$ cat config.mk
export PLATFORM = ihp-sg13g2
export DESIGN_NAME = sync_ram_arbiter
export DESIGN_NICKNAME = d
export VERILOG_FILES = /design/src/rtl/sync_ram_arb_pkg.sv /design/src/rtl/sync_ram_arbiter_rr_arbiter.sv /design/src/rtl/sync_ram_arbiter.sv
export SDC_FILE = /design/constraint.sdc
export NUM_CORES = 1
export LEC_CHECK = 0
export BUFFER_PORTS_ARGS = -buffer_cell sg13g2_buf_2
export CELL_PAD_IN_SITES_DETAIL_PLACEMENT = 0
export CELL_PAD_IN_SITES_GLOBAL_PLACEMENT = 1
export CORE_MARGIN = 24
export CORE_UTILIZATION = 38
export DETAILED_ROUTE_END_ITERATION = 12
export PLACE_DENSITY = 0.86
export SLEW_MARGIN = 20
export SYNTH_ARGS = -nofsm -noshare
export SYNTH_HDL_FRONTEND = slang
export SYNTH_SLANG_ARGS = --single-unit
$ cat constraint.sdc
create_clock -name Clk -period 2 [get_ports Clk]
set_input_delay 0.2 -clock Clk [delete_from_list [all_inputs] [get_ports Clk]]
set_output_delay 0.2 -clock Clk [all_outputs]
set_load 0.01 [all_outputs]
$ cat src/rtl/sync_ram_arb_pkg.sv
// Shared types for the syncRAM arbiter: FSM states, the registered command and default widths.
// Round-robin arbitration is selected by defining SYNC_RAM_ARB_ROUND_ROBIN_EN.
package sync_ram_arb_pkg;

    localparam int DEF_ADDR_W = 8;
    localparam int DEF_DATA_W = 8;
    localparam int MAX_REQ    = 8;
    localparam int OWNER_W    = 3;

    typedef enum logic [1:0] {IDLE, ISSUE, WAIT, RESP} arb_state_e;

    // Sized for the default RAM; ADDR_W/DATA_W of the top must not exceed these.
    typedef struct packed {
        logic                  we;
        logic [DEF_ADDR_W-1:0] addr;
        logic [DEF_DATA_W-1:0] data;
        logic [OWNER_W-1:0]    owner;
    } arb_cmd_t;

    function automatic logic [OWNER_W-1:0] onehot_idx(input logic [MAX_REQ-1:0] v);
        onehot_idx = '0;
        for (int i = 0; i < MAX_REQ; i++) begin
            if (v[i]) onehot_idx = OWNER_W'(i);
        end
    endfunction

endpackage

$ cat src/rtl/sync_ram_arbiter_rr_arbiter.sv
// One-hot grant from a request vector. Round-robin when SYNC_RAM_ARB_ROUND_ROBIN_EN is
// defined (search starts after the last grant), otherwise fixed priority with index 0 highest.
module rr_arbiter #(
    parameter int NUM_REQ = 2
) (
    input  logic               clk,
    input  logic               rst_n,
    input  logic [NUM_REQ-1:0] req,
    input  logic               advance,
    output logic [NUM_REQ-1:0] grant
);

`ifdef SYNC_RAM_ARB_ROUND_ROBIN_EN
    localparam int PTR_W = (NUM_REQ > 1) ? $clog2(NUM_REQ) : 1;

    logic [PTR_W-1:0] ptr;
    logic [PTR_W-1:0] win;
    logic [PTR_W:0]   idx;
    logic             found;

    // NOTE: every variable written here gets a default first, so no path leaves one unassigned (no latch).
    always_comb begin
        grant = '0;
        win   = ptr;
        idx   = '0;
        found = 1'b0;
        for (int i = 0; i < NUM_REQ; i++) begin
            idx = {1'b0, ptr} + (PTR_W+1)'(i);
            if (idx >= (PTR_W+1)'(NUM_REQ)) idx = idx - (PTR_W+1)'(NUM_REQ);
            if (!found && req[idx]) begin
                found      = 1'b1;
                grant[idx] = 1'b1;
                win        = idx[PTR_W-1:0];
            end
        end
    end

    // NOTE: state registers use non-blocking assignments so every flop samples pre-edge values.
    always_ff @(posedge clk) begin
        if (!rst_n) begin
            ptr <= '0;
        end else if (advance) begin
            ptr <= (win == PTR_W'(NUM_REQ - 1)) ? '0 : win + 1'b1;
        end
    end
`else
    logic unused_rr;
    assign unused_rr = ^{clk, rst_n, advance};

    always_comb begin
        grant = '0;
        for (int i = NUM_REQ - 1; i >= 0; i--) begin
            if (req[i]) begin
                grant    = '0;
                grant[i] = 1'b1;
            end
        end
    end
`endif

endmodule

$ cat src/rtl/sync_ram_arbiter.sv
// Shares one syncRAM between NUM_REQ valid/ready requesters; one access in flight at a time.
// Arbitration policy is chosen by SYNC_RAM_ARB_ROUND_ROBIN_EN (see rr_arbiter).
module sync_ram_arbiter
    import sync_ram_arb_pkg::*;
#(
    parameter int NUM_REQ    = 2,
    parameter int ADDR_W     = DEF_ADDR_W,
    parameter int DATA_W     = DEF_DATA_W,
    parameter int RD_LATENCY = 1
) (
    input  logic                      Clk,
    input  logic                      Rst_n,
    input  logic [NUM_REQ-1:0]        ReqValid,
    output logic [NUM_REQ-1:0]        ReqReady,
    input  logic [NUM_REQ-1:0]        ReqWE,
    input  logic [NUM_REQ*ADDR_W-1:0] ReqAddr,
    input  logic [NUM_REQ*DATA_W-1:0] ReqData,
    output logic [NUM_REQ-1:0]        RspValid,
    output logic [DATA_W-1:0]         RspData,
    output logic                      RamCS,
    output logic                      RamWE,
    output logic                      RamRD,
    output logic [ADDR_W-1:0]         RamAddr,
    output logic [DATA_W-1:0]         RamDataIn,
    input  logic [DATA_W-1:0]         RamDataOut
);

    localparam int               CNT_W    = (RD_LATENCY > 1) ? $clog2(RD_LATENCY) : 1;
    localparam logic [CNT_W-1:0] CNT_LAST = CNT_W'(RD_LATENCY - 1);

    arb_state_e         state, state_nx;
    arb_cmd_t           cmd;
    logic [CNT_W-1:0]   cnt;
    logic [NUM_REQ-1:0] grant;
    logic               accept;
    logic               we_sel;
    logic [ADDR_W-1:0]  addr_sel;
    logic [DATA_W-1:0]  data_sel;

    rr_arbiter #(.NUM_REQ(NUM_REQ)) u_arb (
        .clk     (Clk),
        .rst_n   (Rst_n),
        .req     (ReqValid),
        .advance (accept),
        .grant   (grant)
    );

    // Gated by Rst_n so nothing is accepted while reset is being held.
    assign accept   = Rst_n && (state == IDLE) && (|ReqValid);
    assign ReqReady = accept ? grant : '0;

    always_comb begin
        we_sel   = 1'b0;
        addr_sel = '0;
        data_sel = '0;
        for (int i = 0; i < NUM_REQ; i++) begin
            if (grant[i]) begin
                we_sel   = ReqWE[i];
                addr_sel = ReqAddr[i*ADDR_W +: ADDR_W];
                data_sel = ReqData[i*DATA_W +: DATA_W];
            end
        end
    end

    always_comb begin
        state_nx  = state;
        RamCS     = 1'b0;
        RamWE     = 1'b0;
        RamRD     = 1'b0;
        RamAddr   = '0;
        RamDataIn = '0;
        RspValid  = '0;
        case (state)
            IDLE:  if (accept) state_nx = ISSUE;
            ISSUE: begin
                RamCS     = 1'b1;
                RamWE     = cmd.we;
                RamRD     = ~cmd.we;
                RamAddr   = cmd.addr[ADDR_W-1:0];
                RamDataIn = cmd.data[DATA_W-1:0];
                state_nx  = cmd.we ? IDLE : WAIT;
            end
            // RAM data is valid in the last WAIT cycle and captured on its closing edge.
            WAIT:  if (cnt == CNT_LAST) state_nx = RESP;
            RESP: begin
                for (int i = 0; i < NUM_REQ; i++) begin
                    RspValid[i] = (cmd.owner == OWNER_W'(i));
                end
                state_nx = IDLE;
            end
            default: state_nx = IDLE;
        endcase
    end

    always_ff @(posedge Clk) begin
        if (!Rst_n) begin
            state   <= IDLE;
            cmd     <= '0;
            cnt     <= '0;
            RspData <= '0;
        end else begin
            state <= state_nx;
            if (accept) begin
                cmd <= '{we:    we_sel,
                         addr:  DEF_ADDR_W'(addr_sel),
                         data:  DEF_DATA_W'(data_sel),
                         owner: onehot_idx(MAX_REQ'(grant))};
            end
            if (state == WAIT) begin
                cnt <= (cnt == CNT_LAST) ? '0 : cnt + 1'b1;
                if (cnt == CNT_LAST) RspData <= RamDataOut;
            end
        end
    end

endmodule

==> results.md, run 1 <==
- Area delta synth->final: 36.3%
- Lkg Pwr: 0.181 uW
- Post-synthesis compound-gate area fraction: 17.9%
- Initial antenna violation count: 0
- Simple-Gate Fraction of Synth Area: 21.9%
- Reg area: 1370 sq um
- Vias/cell: 5.14
- Register area share after synthesis: 54.2%
- Worst Path Class, Setup: flip-flop to output port
- Final min period: between 1 and 1.5 ns
- Critical path fanouts, max: 8
- Hold Path Stages: 3
- Clock Root Buffer: buf_4
- Number of hold buffers added after CTS: 0
- Achievable Freq: about 750 MHz
- Startpoint Class: flip-flop
- Wire length per cell: 24.5 um
- Nets: 311
- H-Tree Depth: 2
- Largest family of logic cells by synthesized area: simple AND/OR/NAND/NOR gates
- Mux contribution to synthesized area: 0%
- Status: completed
- Pin slew with the least headroom to its limit: approximately 0.22 ns
- Fillers: 378
- GPL Wtd Cong: 0.553
- Fin worst setup slack: 0.669 ns
- Core Area: 6170 sq um
- TNS Setup: 0 ns
- FF+latch count, synth: 28
- Drt total wl: 6450 um
- Post-synthesis cell count: 153
- Final HPWL DP: 5440 um
- Largest net degree at the start of global routing: 9
- Hold path endpoint: RspData[3]$_SDFFE_PN0P_
- Post-CTS setup buffer count: 0
- Tap Cells: 0
- Antenna viol nets, final: 0
- Clock buffer count from CTS: 5
- Final hold vios: 0
- Multi-input gate area: approximately 1000 sq um
- XOR/XNOR Fraction of Synth Area: 0%
- I/O Buffers: 76
- First-pass GRT wire length: 9620 um
- Reg2reg setup slack: 1.00 ns
- Worst Hold Launch: RamDataOut[3]
- Maxcap violations: 0
- Mapped Area: roughly 2500 sq um
- Commonest non-fill, non-tap cell in the layout: buf_2
- Slew Viols, Final: 0
- Gr usage total: 5.19%
- Netlist cell types: 22
- Final Cycle Share: 66.6%
- Vias in the first global route: 1445
- Peak supply drop: 0.00212 V
- Rel. slew slack: 91.3%
- Synth warnings: 1
- CTS tree: built
- # IOs: 77
- Die X: 130 um
- Die height: 130 um
- Clock transition at path regs: 0.05 ns
- Vias after detailed routing: 1352
- Initial Util: between 40% and 50%
- Max-fanout violation count: 0
- Final setup fails: 0
- Synthesized area per cell: 16.5 sq um
- Critical R2R Capture: cmd[6]$_SDFFE_PN0P_
- Clock buffer depth: 2
- Worst skew pair latency: 0.20 ns
- Pre-CTS setup slack: 0.768 ns
- Setup crit end kind: output port
- # resized after CTS: 0
- R2R depth: 4
- Critical path arrival: 1.13 ns
- WP data required: 1.80 ns
- Row cnt: 20
- DIE AREA: around 17000 sq um
- Critical R2R Launch: state[1]$_SDFFE_PN0P_
- Most frequent cells in the layout: buf_2 (76), dfrbpq_1 (28), tiehi (28)
- First DRT Iteration DRCs: 87
- Post-route DRC: 0
- Unrepaired setup endpoints after global routing: false
- Min-delay worst type: primary input to flip-flop
- Initial DRT Pass Iterations: 4
- GRT overflow: 0
- Layout Skew: about 0.0012 ns
- Layout cell share with drive strength beyond 1: 31.9%
- Sinks on Clock Net: 28
- # diodes: 0
- Power density over the cells: 339 nW/um^2
-- logic make-up (layout without fill, tap and decap cells) --
| kind of cell | after synthesis | count (layout) |
|---|---|---|
| buf+inv | 13 | 96 |
| simple gates | 65 | 65 |
| compound gates | 46 | 46 |
| other cells | 1 | 28 |
| flops | 28 | 28 |
-- registers in the layout, summed over array words and instances (netlist names) --
signal   cells
cmd         18
RspData      8
state        2
-- cells in the mapped netlist, drive strengths merged --
master | number | area, sq um
dfrbpq | 28 | 1370
nand2 | 26 | 189
o21ai | 18 | 163
a22oi | 17 | 184
and2 | 17 | 154
a21oi | 11 | 105
buf | 11 | 132
nand2b | 8 | 72.6
nor2b | 5 | 49.0
and3 | 3 | 38.1
nor2 | 3 | 25.4
inv | 2 | 10.9
nand3 | 1 | 9.07
nor3 | 1 | 9.07
or2 | 1 | 9.07
tiehi | 1 | 7.26
-- cell type report --
class                   instances  area share [%]
clock buffers                   5            2.10
multi-input cells             111            29.2
tie cells                      28            5.89
flip-flops and latches         28            39.7
inverters                       2           0.315
repair buffers                 89            22.7
-- routing by layer --
layer	vias to the layer above	wire length, um	GRT usage, %
Metal5	-	0	0
Metal1	735	-	-
Metal4	0	9	0
Metal3	6	3170	9.16
Metal2	611	3270	11.9
-- metrics by stage --
step | area [sq um] | instances | hold slack, ns | power [uW] | utilization, %
3_3_place_gp | 3380 | 258 | 0.271 | 972 | 54.8
6_report | 3450 | 263 | 0.163 | 1170 | 55.9
4_1_cts | 3450 | 263 | 0.160 | 1170 | 55.9
3_5_place_dp | 3380 | 258 | 0.275 | 974 | 54.8
5_1_grt | 3450 | 263 | 0.161 | 1210 | 55.9
2_1_floorplan | 2730 | 180 | 0.262 | 912 | -
-- power breakdown --
part / switching (uW) / internal (uW)
Sequential: 14.4 / 804
Clock: 114 / 92.5
Combinational: 76.9 / 67.8
-- how the worst max path moves through the flow --
stage                     startpoint              endpoint  slack, ns  cells past startpoint
3_5_place_dp             ReqValid[0]  cmd[10]$_SDFFE_PN0P_       0.77                      6
2_1_floorplan  state[0]$_SDFFE_PN0P_            RamAddr[0]       1.11                      4
5_1_grt        state[0]$_SDFFE_PN0P_            RamAddr[6]       0.55                      4
4_1_cts        state[0]$_SDFFE_PN0P_            RamAddr[5]       0.66                      4
3_3_place_gp             ReqValid[0]  cmd[16]$_SDFFE_PN0P_       0.78                      6
6_report       state[0]$_SDFFE_PN0P_          RamDataIn[1]       0.67                      4
-- critical path, stage by stage (launching register included) --
cell      delay (ns)
dfrbpq_1        0.25
nor2b_1         0.25
buf_1           0.21
and2_1          0.13
buf_2           0.08
No activity file was read; power rests on OpenSTA's default activity.
==> run 2: changes to the inputs <==
--- a/config.mk
+++ b/config.mk
@@ -5,13 +5,14 @@
 export SDC_FILE = /design/constraint.sdc
 export NUM_CORES = 1
 export LEC_CHECK = 0
+export ABC_AREA = 1
 export BUFFER_PORTS_ARGS = -buffer_cell sg13g2_buf_2
 export CELL_PAD_IN_SITES_DETAIL_PLACEMENT = 0
 export CELL_PAD_IN_SITES_GLOBAL_PLACEMENT = 1
 export CORE_MARGIN = 24
-export CORE_UTILIZATION = 38
+export CORE_UTILIZATION = 37
 export DETAILED_ROUTE_END_ITERATION = 12
-export PLACE_DENSITY = 0.86
+export PLACE_DENSITY = 0.81
 export SLEW_MARGIN = 20
 export SYNTH_ARGS = -nofsm -noshare
 export SYNTH_HDL_FRONTEND = slang
==> constraint.sdc (replaced) <==
create_clock -name Clk -period 1.3 [get_ports Clk]
set_input_delay 0.13 -clock Clk [delete_from_list [all_inputs] [get_ports Clk]]
set_output_delay 0.13 -clock Clk [all_outputs]
set_load 0.01 [all_outputs]
==> run 2 against run 1 <==
  * Count of clock-buffer cells in the layout did not move
  * Setup slack worse by 0.48 ns
  * Largest cell class unchanged
  * Sequential power increased by 55%
  * Sequential share of layout area decreased by 5.9 points
  * Critical path depth increased by 2
  * Via count up 19%
  * Critical endpoint is now RamAddr[1]
  * Sequential cell count did not move
  * First-iteration DRC count rose by 16%
  * Hold slack got worse by 0.068 ns
==> results.md, run 2 <==
- Top FF cell, synth: dfrbpq_1
- I/O Buffers: 76
- CP Cell Sequence: inv_1, nor2_2, inv_2, buf_1, nor2_1, buf_2
- Synthesized area per cell: 13.4 sq um
- Achievable Freq: 896 MHz
- Worst Hold Launch: RamDataOut[0]
- Mapped Area: about 3200 sq um
- Vias after detailed routing: 1609
- Max stage delay on crit path: approximately 0.23 ns
- H-Tree Depth: 2
- Worst skew pair latency: 0.19 ns
- Core Area: 8490 sq um
- Drt total wl: 7100 um
- Maxcap violations: 0
- Setup crit end kind: output port
- Slowest CP cell: dfrbpq_1
- Netlist cell types: 20
- WP data required: 1.17 ns
- Antenna viol nets, final: 0
- Synth warnings: 1
- Vias in the first global route: 1709
- Initial antenna violation count: 0
- Final HPWL DP: just over 6000 um
- Wire length per cell: 19.8 um
- DIE AREA: 20100 sq um
- Gr usage total: 4.92%
- Row cnt: 24
- Synth top area cells: dfrbpq_1 (42%), nor2_1 (12%), inv_1 (8.1%), nand2_2 (8.1%), nand2_1 (7.2%)
- Final core area utilization: 47.7%
- Status: completed
- FF+latch count, synth: 28
- Nets: around 410
- GRT overflow: 0
- Final Cycle Share: a little under nine tenths
- TNS Setup: 0 ns
- Critical R2R Capture: cmd[12]$_SDFFE_PN0P_
- Final setup fails: 0
- # diodes: 0
- Registers with the most flip-flops: cmd: 18 flops, RspData: 8 flops, state: 2 flops
- Initial Util: 38.2%
- Post-route DRC: 0
- Pin slew with the least headroom to its limit: 0.213 ns
- Post-CTS setup buffer count: 0
- Power density over the cells: 472 nW/um^2
- Area delta synth->final: 24.8%
- Sinks on Clock Net: 28
- Layout Skew: 0.00239 ns
- R2R depth: 7
- Fin Hold WS: 0.0953 ns
- Largest register FFs: 18
- Critical path fanouts, max: 8
- Tap Cells: 0
- Cell type with the largest total area after synthesis: dfrbpq_1
- # IOs: 77
- CTS tree: built
- Vias/cell: between 4 and 5
- Hold path endpoint: RspData[0]$_SDFFE_PN0P_
- Biggest register: cmd
- Clock buffer count from CTS: 5
- Hold Path Stages: 3
- Register area share after synthesis: 42.3%
- Worst Path Class, Setup: flip-flop to output port
- First DRT Iteration DRCs: 101
- Final min period: roughly 1.1 ns
- Critical R2R Launch: state[1]$_SDFFE_PN0P_
- Lkg Pwr: 0.288 uW
- First-pass GRT wire length: 10700 um
- Min-delay worst type: primary input to flip-flop
- Layout cell share with drive strength beyond 1: 31.6%
- Most frequent cell after synthesis: nor2_1
- Fin worst setup slack: 0.184 ns
- Pre-CTS setup slack: between 0.2 and 0.25 ns
- Unrepaired setup endpoints after global routing: false
- Most frequent cells in the layout: buf_2 (78), nor2_1 (53), inv_1 (48)
- Slew Viols, Final: 0
- Final hold vios: 0
- Reg2reg setup slack: around 0.28 ns
- Clock transition at path regs: 0.05 ns
- Die X: 142 um
- Post-synth top cells: nor2_1 (54), inv_1 (48), nand2_1 (32)
- Rel. slew slack: 91.5%
- Max-fanout violation count: 0
- Initial DRT Pass Iterations: 4
- Commonest non-fill, non-tap cell in the layout: buf_2
- Peak supply drop: approximately 0.0040 V
- Die height: around 140 um
- GPL Wtd Cong: 0.559
- Startpoint Class: flip-flop
- Post-synthesis cell count: between 200 and 250
- Critical path arrival: 0.99 ns
- Clock buffer depth: 2
- Clock Root Buffer: buf_4
- Largest net degree at the start of global routing: 9
- Top cell type's share of synthesized area: 42.3%
==> run 2: changes by cell type in the layout (fill, tap and decap cells not counted), moves of 8 or more <==
cell      before  now
a22oi_1       17    0
nand2_2        0   24
and2_1        17    0
nand2b_1       8    0
inv_1          2   48
nor2_1         2   53
==> run 2: worst max-delay path by stage <==
stage | startpoint | endpoint | cells past startpoint | slack (ns)
floorplan | state[0]$_SDFFE_PN0P_ | RamAddr[0] | 5 | 0.48
global placement | ReqValid[0] | cmd[8]$_SDFFE_PN0P_ | 7 | 0.25
detailed placement | ReqValid[0] | cmd[5]$_SDFFE_PN0P_ | 7 | 0.24
CTS | state[0]$_SDFFE_PN0P_ | RamAddr[1] | 6 | 0.08
global route | state[0]$_SDFFE_PN0P_ | RamAddr[1] | 6 | 0.04
finish | state[0]$_SDFFE_PN0P_ | RamAddr[1] | 6 | 0.18
==> run 2: power by group <==
part | internal, uW | switching [uW] | total [uW]
logic | 135 | 189 | 324
clock network | 142 | 173 | 316
registers | 1250 | 16.6 | 1270
total | 1530 | 379 | 1910
==> run 2: cells by family (layout without fill, tap and decap cells) <==
group	count (synthesis)	in the layout	share of synthesized area [%]
AOI/OAI and AO/OA	36	36	10.1
other	1	28	0.224
buffers and inverters	62	150	18.1
DFF	28	28	42.3
and+or+nand+nor	116	116	29.4
==> run 2: area by class of cell <==
class	instances	area, sq um
multi-input cells	152	1280
clock buffers	5	72.6
fillers	570	4440
inverters	50	287
flip-flops and latches	28	1370
tie cells	28	203
repair buffers	95	831
==> run 2: critical path, delay by kind of cell, from the launching register on <==
kind	cells	cell delay (ns)
buf+inv	4	0.38
flops	1	0.23
simple gates	2	0.18
==> run 2: timing repair <==
item / CTS / global route
endpoints found under the setup margin: 0 / 7
hold buffers: 0 / 0
endpoints found under the hold margin: 0 / 0
resized for setup: 0 / 1
==> run 2: metrics by stage <==
| step | power (uW) | instance area, sq um | std cells |
|---|---|---|---|
| after global placement | 1610 | 3970 | 353 |
| after CTS | 1930 | 4040 | 358 |
| after global routing | 2010 | 4050 | 358 |
| after detailed placement | 1620 | 3970 | 353 |
| after floorplan | 1530 | 3440 | 270 |
| final | 1910 | 4050 | 358 |
==> run 2: layer usage <==
metal	global-route usage, %	wire, um
Metal5	0	0
Metal3	7.66	3080
Metal2	12.6	4010
Metal4	0	9
==> run 3: changes to the inputs <==
--- a/config.mk
+++ b/config.mk
@@ -9,10 +9,10 @@
 export BUFFER_PORTS_ARGS = -buffer_cell sg13g2_buf_2
 export CELL_PAD_IN_SITES_DETAIL_PLACEMENT = 0
 export CELL_PAD_IN_SITES_GLOBAL_PLACEMENT = 1
-export CORE_MARGIN = 24
+export CORE_MARGIN = 17
 export CORE_UTILIZATION = 37
 export DETAILED_ROUTE_END_ITERATION = 12
-export PLACE_DENSITY = 0.81
+export PLACE_DENSITY_LB_ADDON = 0.1
 export SLEW_MARGIN = 20
 export SYNTH_ARGS = -nofsm -noshare
 export SYNTH_HDL_FRONTEND = slang
==> constraint.sdc (replaced) <==
create_clock -name Clk -period 1.3 [get_ports Clk]
set_input_delay 0.13 -clock Clk [delete_from_list [all_inputs] [get_ports Clk]]
set_output_delay 0.13 -clock Clk [all_outputs]
set_load 0.02 [all_outputs]
==> run 3 against run 2 <==
  * Largest cell class unchanged
  * Clock skew up 0.0013 ns
  * Clock power up 3%
  * First-iteration DRC count down 68%
  * Hold slack worse by 0.0028 ns
  * Critical path type unchanged
  * Setup slack worse by 0.065 ns
==> results.md, run 3 (synthesized netlist as in run 2, its figures left out) <==
- Die X: 128 um
- Pin slew with the least headroom to its limit: between 0.2 and 0.3 ns
- Final Cycle Share: between 90% and 100%
- Initial DRT Pass Iterations: 4
- CTS tree: built
- TNS Setup: 0 ns
- Final setup fails: 0
- Clock transition at path regs: roughly 0.050 ns
- Peak supply drop: 0.00735 V
- Delay-heaviest family, CP: buffers and inverters
- First DRT Iteration DRCs: 32
- Initial Util: 38.4%
- GRT overflow: 0
- Critical path fanouts, max: 8
- Post-CTS setup buffer count: 0
- Initial antenna violation count: 0
- Final HPWL DP: 5410 um
- WP buf/inv: 4
- Core Area: 8450 sq um
- Row cnt: 24
- Achievable Freq: 847 MHz
- H-Tree Depth: 2
- Critical path arrival: ~1.1 ns
- Worst Path Class, Setup: flip-flop to output port
- Max stage delay on crit path: 0.22 ns
- Clock Root Buffer: buf_4
- Vias in the first global route: 1686
- Clock buffer depth: 2
- Final core area utilization: 47.8%
- # IOs: 77
- First-pass GRT wire length: 10200 um
- Startpoint Class: flip-flop
- Largest net degree at the start of global routing: 9
- Area delta synth->final: 24.4%
- Unrepaired setup endpoints after global routing: false
- Max-fanout violation count: 0
- Rel. slew slack: 89.3%
- Final hold vios: 0
- Slew Viols, Final: 0
- Nets: 405
- # diodes: 0
- Layout Skew: 0.00369 ns
- Pre-CTS setup slack: 0.289 ns
- Gr usage total: under 10%
- Largest register FFs: 18
- Wire length per cell: 18.1 um
- Maxcap violations: 0
- Min-delay worst type: primary input to flip-flop
- Worst skew pair latency: 0.20 ns
- Fillers: 572
- Most frequent cells in the layout: buf_2 (77), nor2_1 (54), inv_1 (48)
- Vias after detailed routing: roughly 1600
- Clock buffer count from CTS: 5
- Antenna viol nets, final: 0
- I/O Buffers: 76
- Die height: between 100 and 150 um
- Lkg Pwr: 0.286 uW
- Tap Cells: 0
- Commonest non-fill, non-tap cell in the layout: buf_2
- Final min period: between 1 and 1.5 ns
- DIE AREA: 16300 sq um
- Registers with the most flip-flops: cmd: 18 flops, RspData: 8 flops, state: 2 flops
- Biggest register: cmd
- Drt total wl: 6470 um
- Setup crit end kind: output port
- Slowest CP cell: dfrbpq_1
- Status: completed
- Sinks on Clock Net: 28
- GPL Wtd Cong: 0.523
- Fin worst setup slack: roughly 0.12 ns
- Post-route DRC: 0
- Layout cell share with drive strength beyond 1: 31.1%
- Vias/cell: between 4 and 5
- Power density over the cells: 479 nW/um^2
- WP data required: 1.17 ns
- CP Cell Sequence: inv_1, nor2_1, inv_2, buf_2, nor2_1, buf_2
run 3: what timing repair did:
| item | in CTS | in global routing |
|---|---|---|
| hold buffers | 0 | 0 |
| resized for setup | 0 | 1 |
| setup endpoints to repair | 0 | 8 |
run 3: layout make-up:
class	count	area, sq um	share of cell area (%)
Tie cell	28	203	5.04
Timing Repair Buffer	94	822	20.4
Inverter	50	287	7.10
Multi-Input combinational cell	152	1280	31.7
Sequential cell	28	1370	34.0
Clock buffer	5	72.6	1.80
run 3: worst min-delay path, cell delays in order:
cell and delay (ns):
buf_2 0.06, inv_1 0.03, a21oi_1 0.04
run 3: routing by layer:
metal	vias to the layer above	track usage [%]	wire length, um
Metal1	944	-	-
Metal2	628	14.8	3810
Metal3	0	8.61	2660
Metal4	0	0	0
Metal5	-	0	0
run 3: power by group:
| part | switching (uW) | internal (uW) |
|---|---|---|
| clock | 181 | 143 |
| sequential | 15.4 | 1250 |
| combinational | 203 | 134 |
| total | 400 | 1530 |
run 3: per-stage QoR:
stage          total power, uW  std cells  instance area, sq um  hold slack [ns]
3_5_place_dp              1630        352                  3960            0.298
6_report                  1930        357                  4040           0.0925
2_1_floorplan             1550        270                  3440            0.229
5_1_grt                   2030        357                  4040           0.0830
4_1_cts                   1950        357                  4030           0.0838
3_3_place_gp              1630        352                  3960            0.296
run 3: path summary, 6_finish.rpt:
check / from / to / slack [ns] / depth (start not counted)
min: RamDataOut[4] / RspData[4]$_SDFFE_PN0P_ / 0.09 / 3
min reg2reg: cmd[0]$_SDFFE_PN0P_ / cmd[0]$_SDFFE_PN0P_ / 0.32 / 2
max: state[0]$_SDFFE_PN0P_ / RamDataIn[2] / 0.12 / 6
max reg2reg: state[0]$_SDFFE_PN0P_ / cmd[12]$_SDFFE_PN0P_ / 0.37 / 6
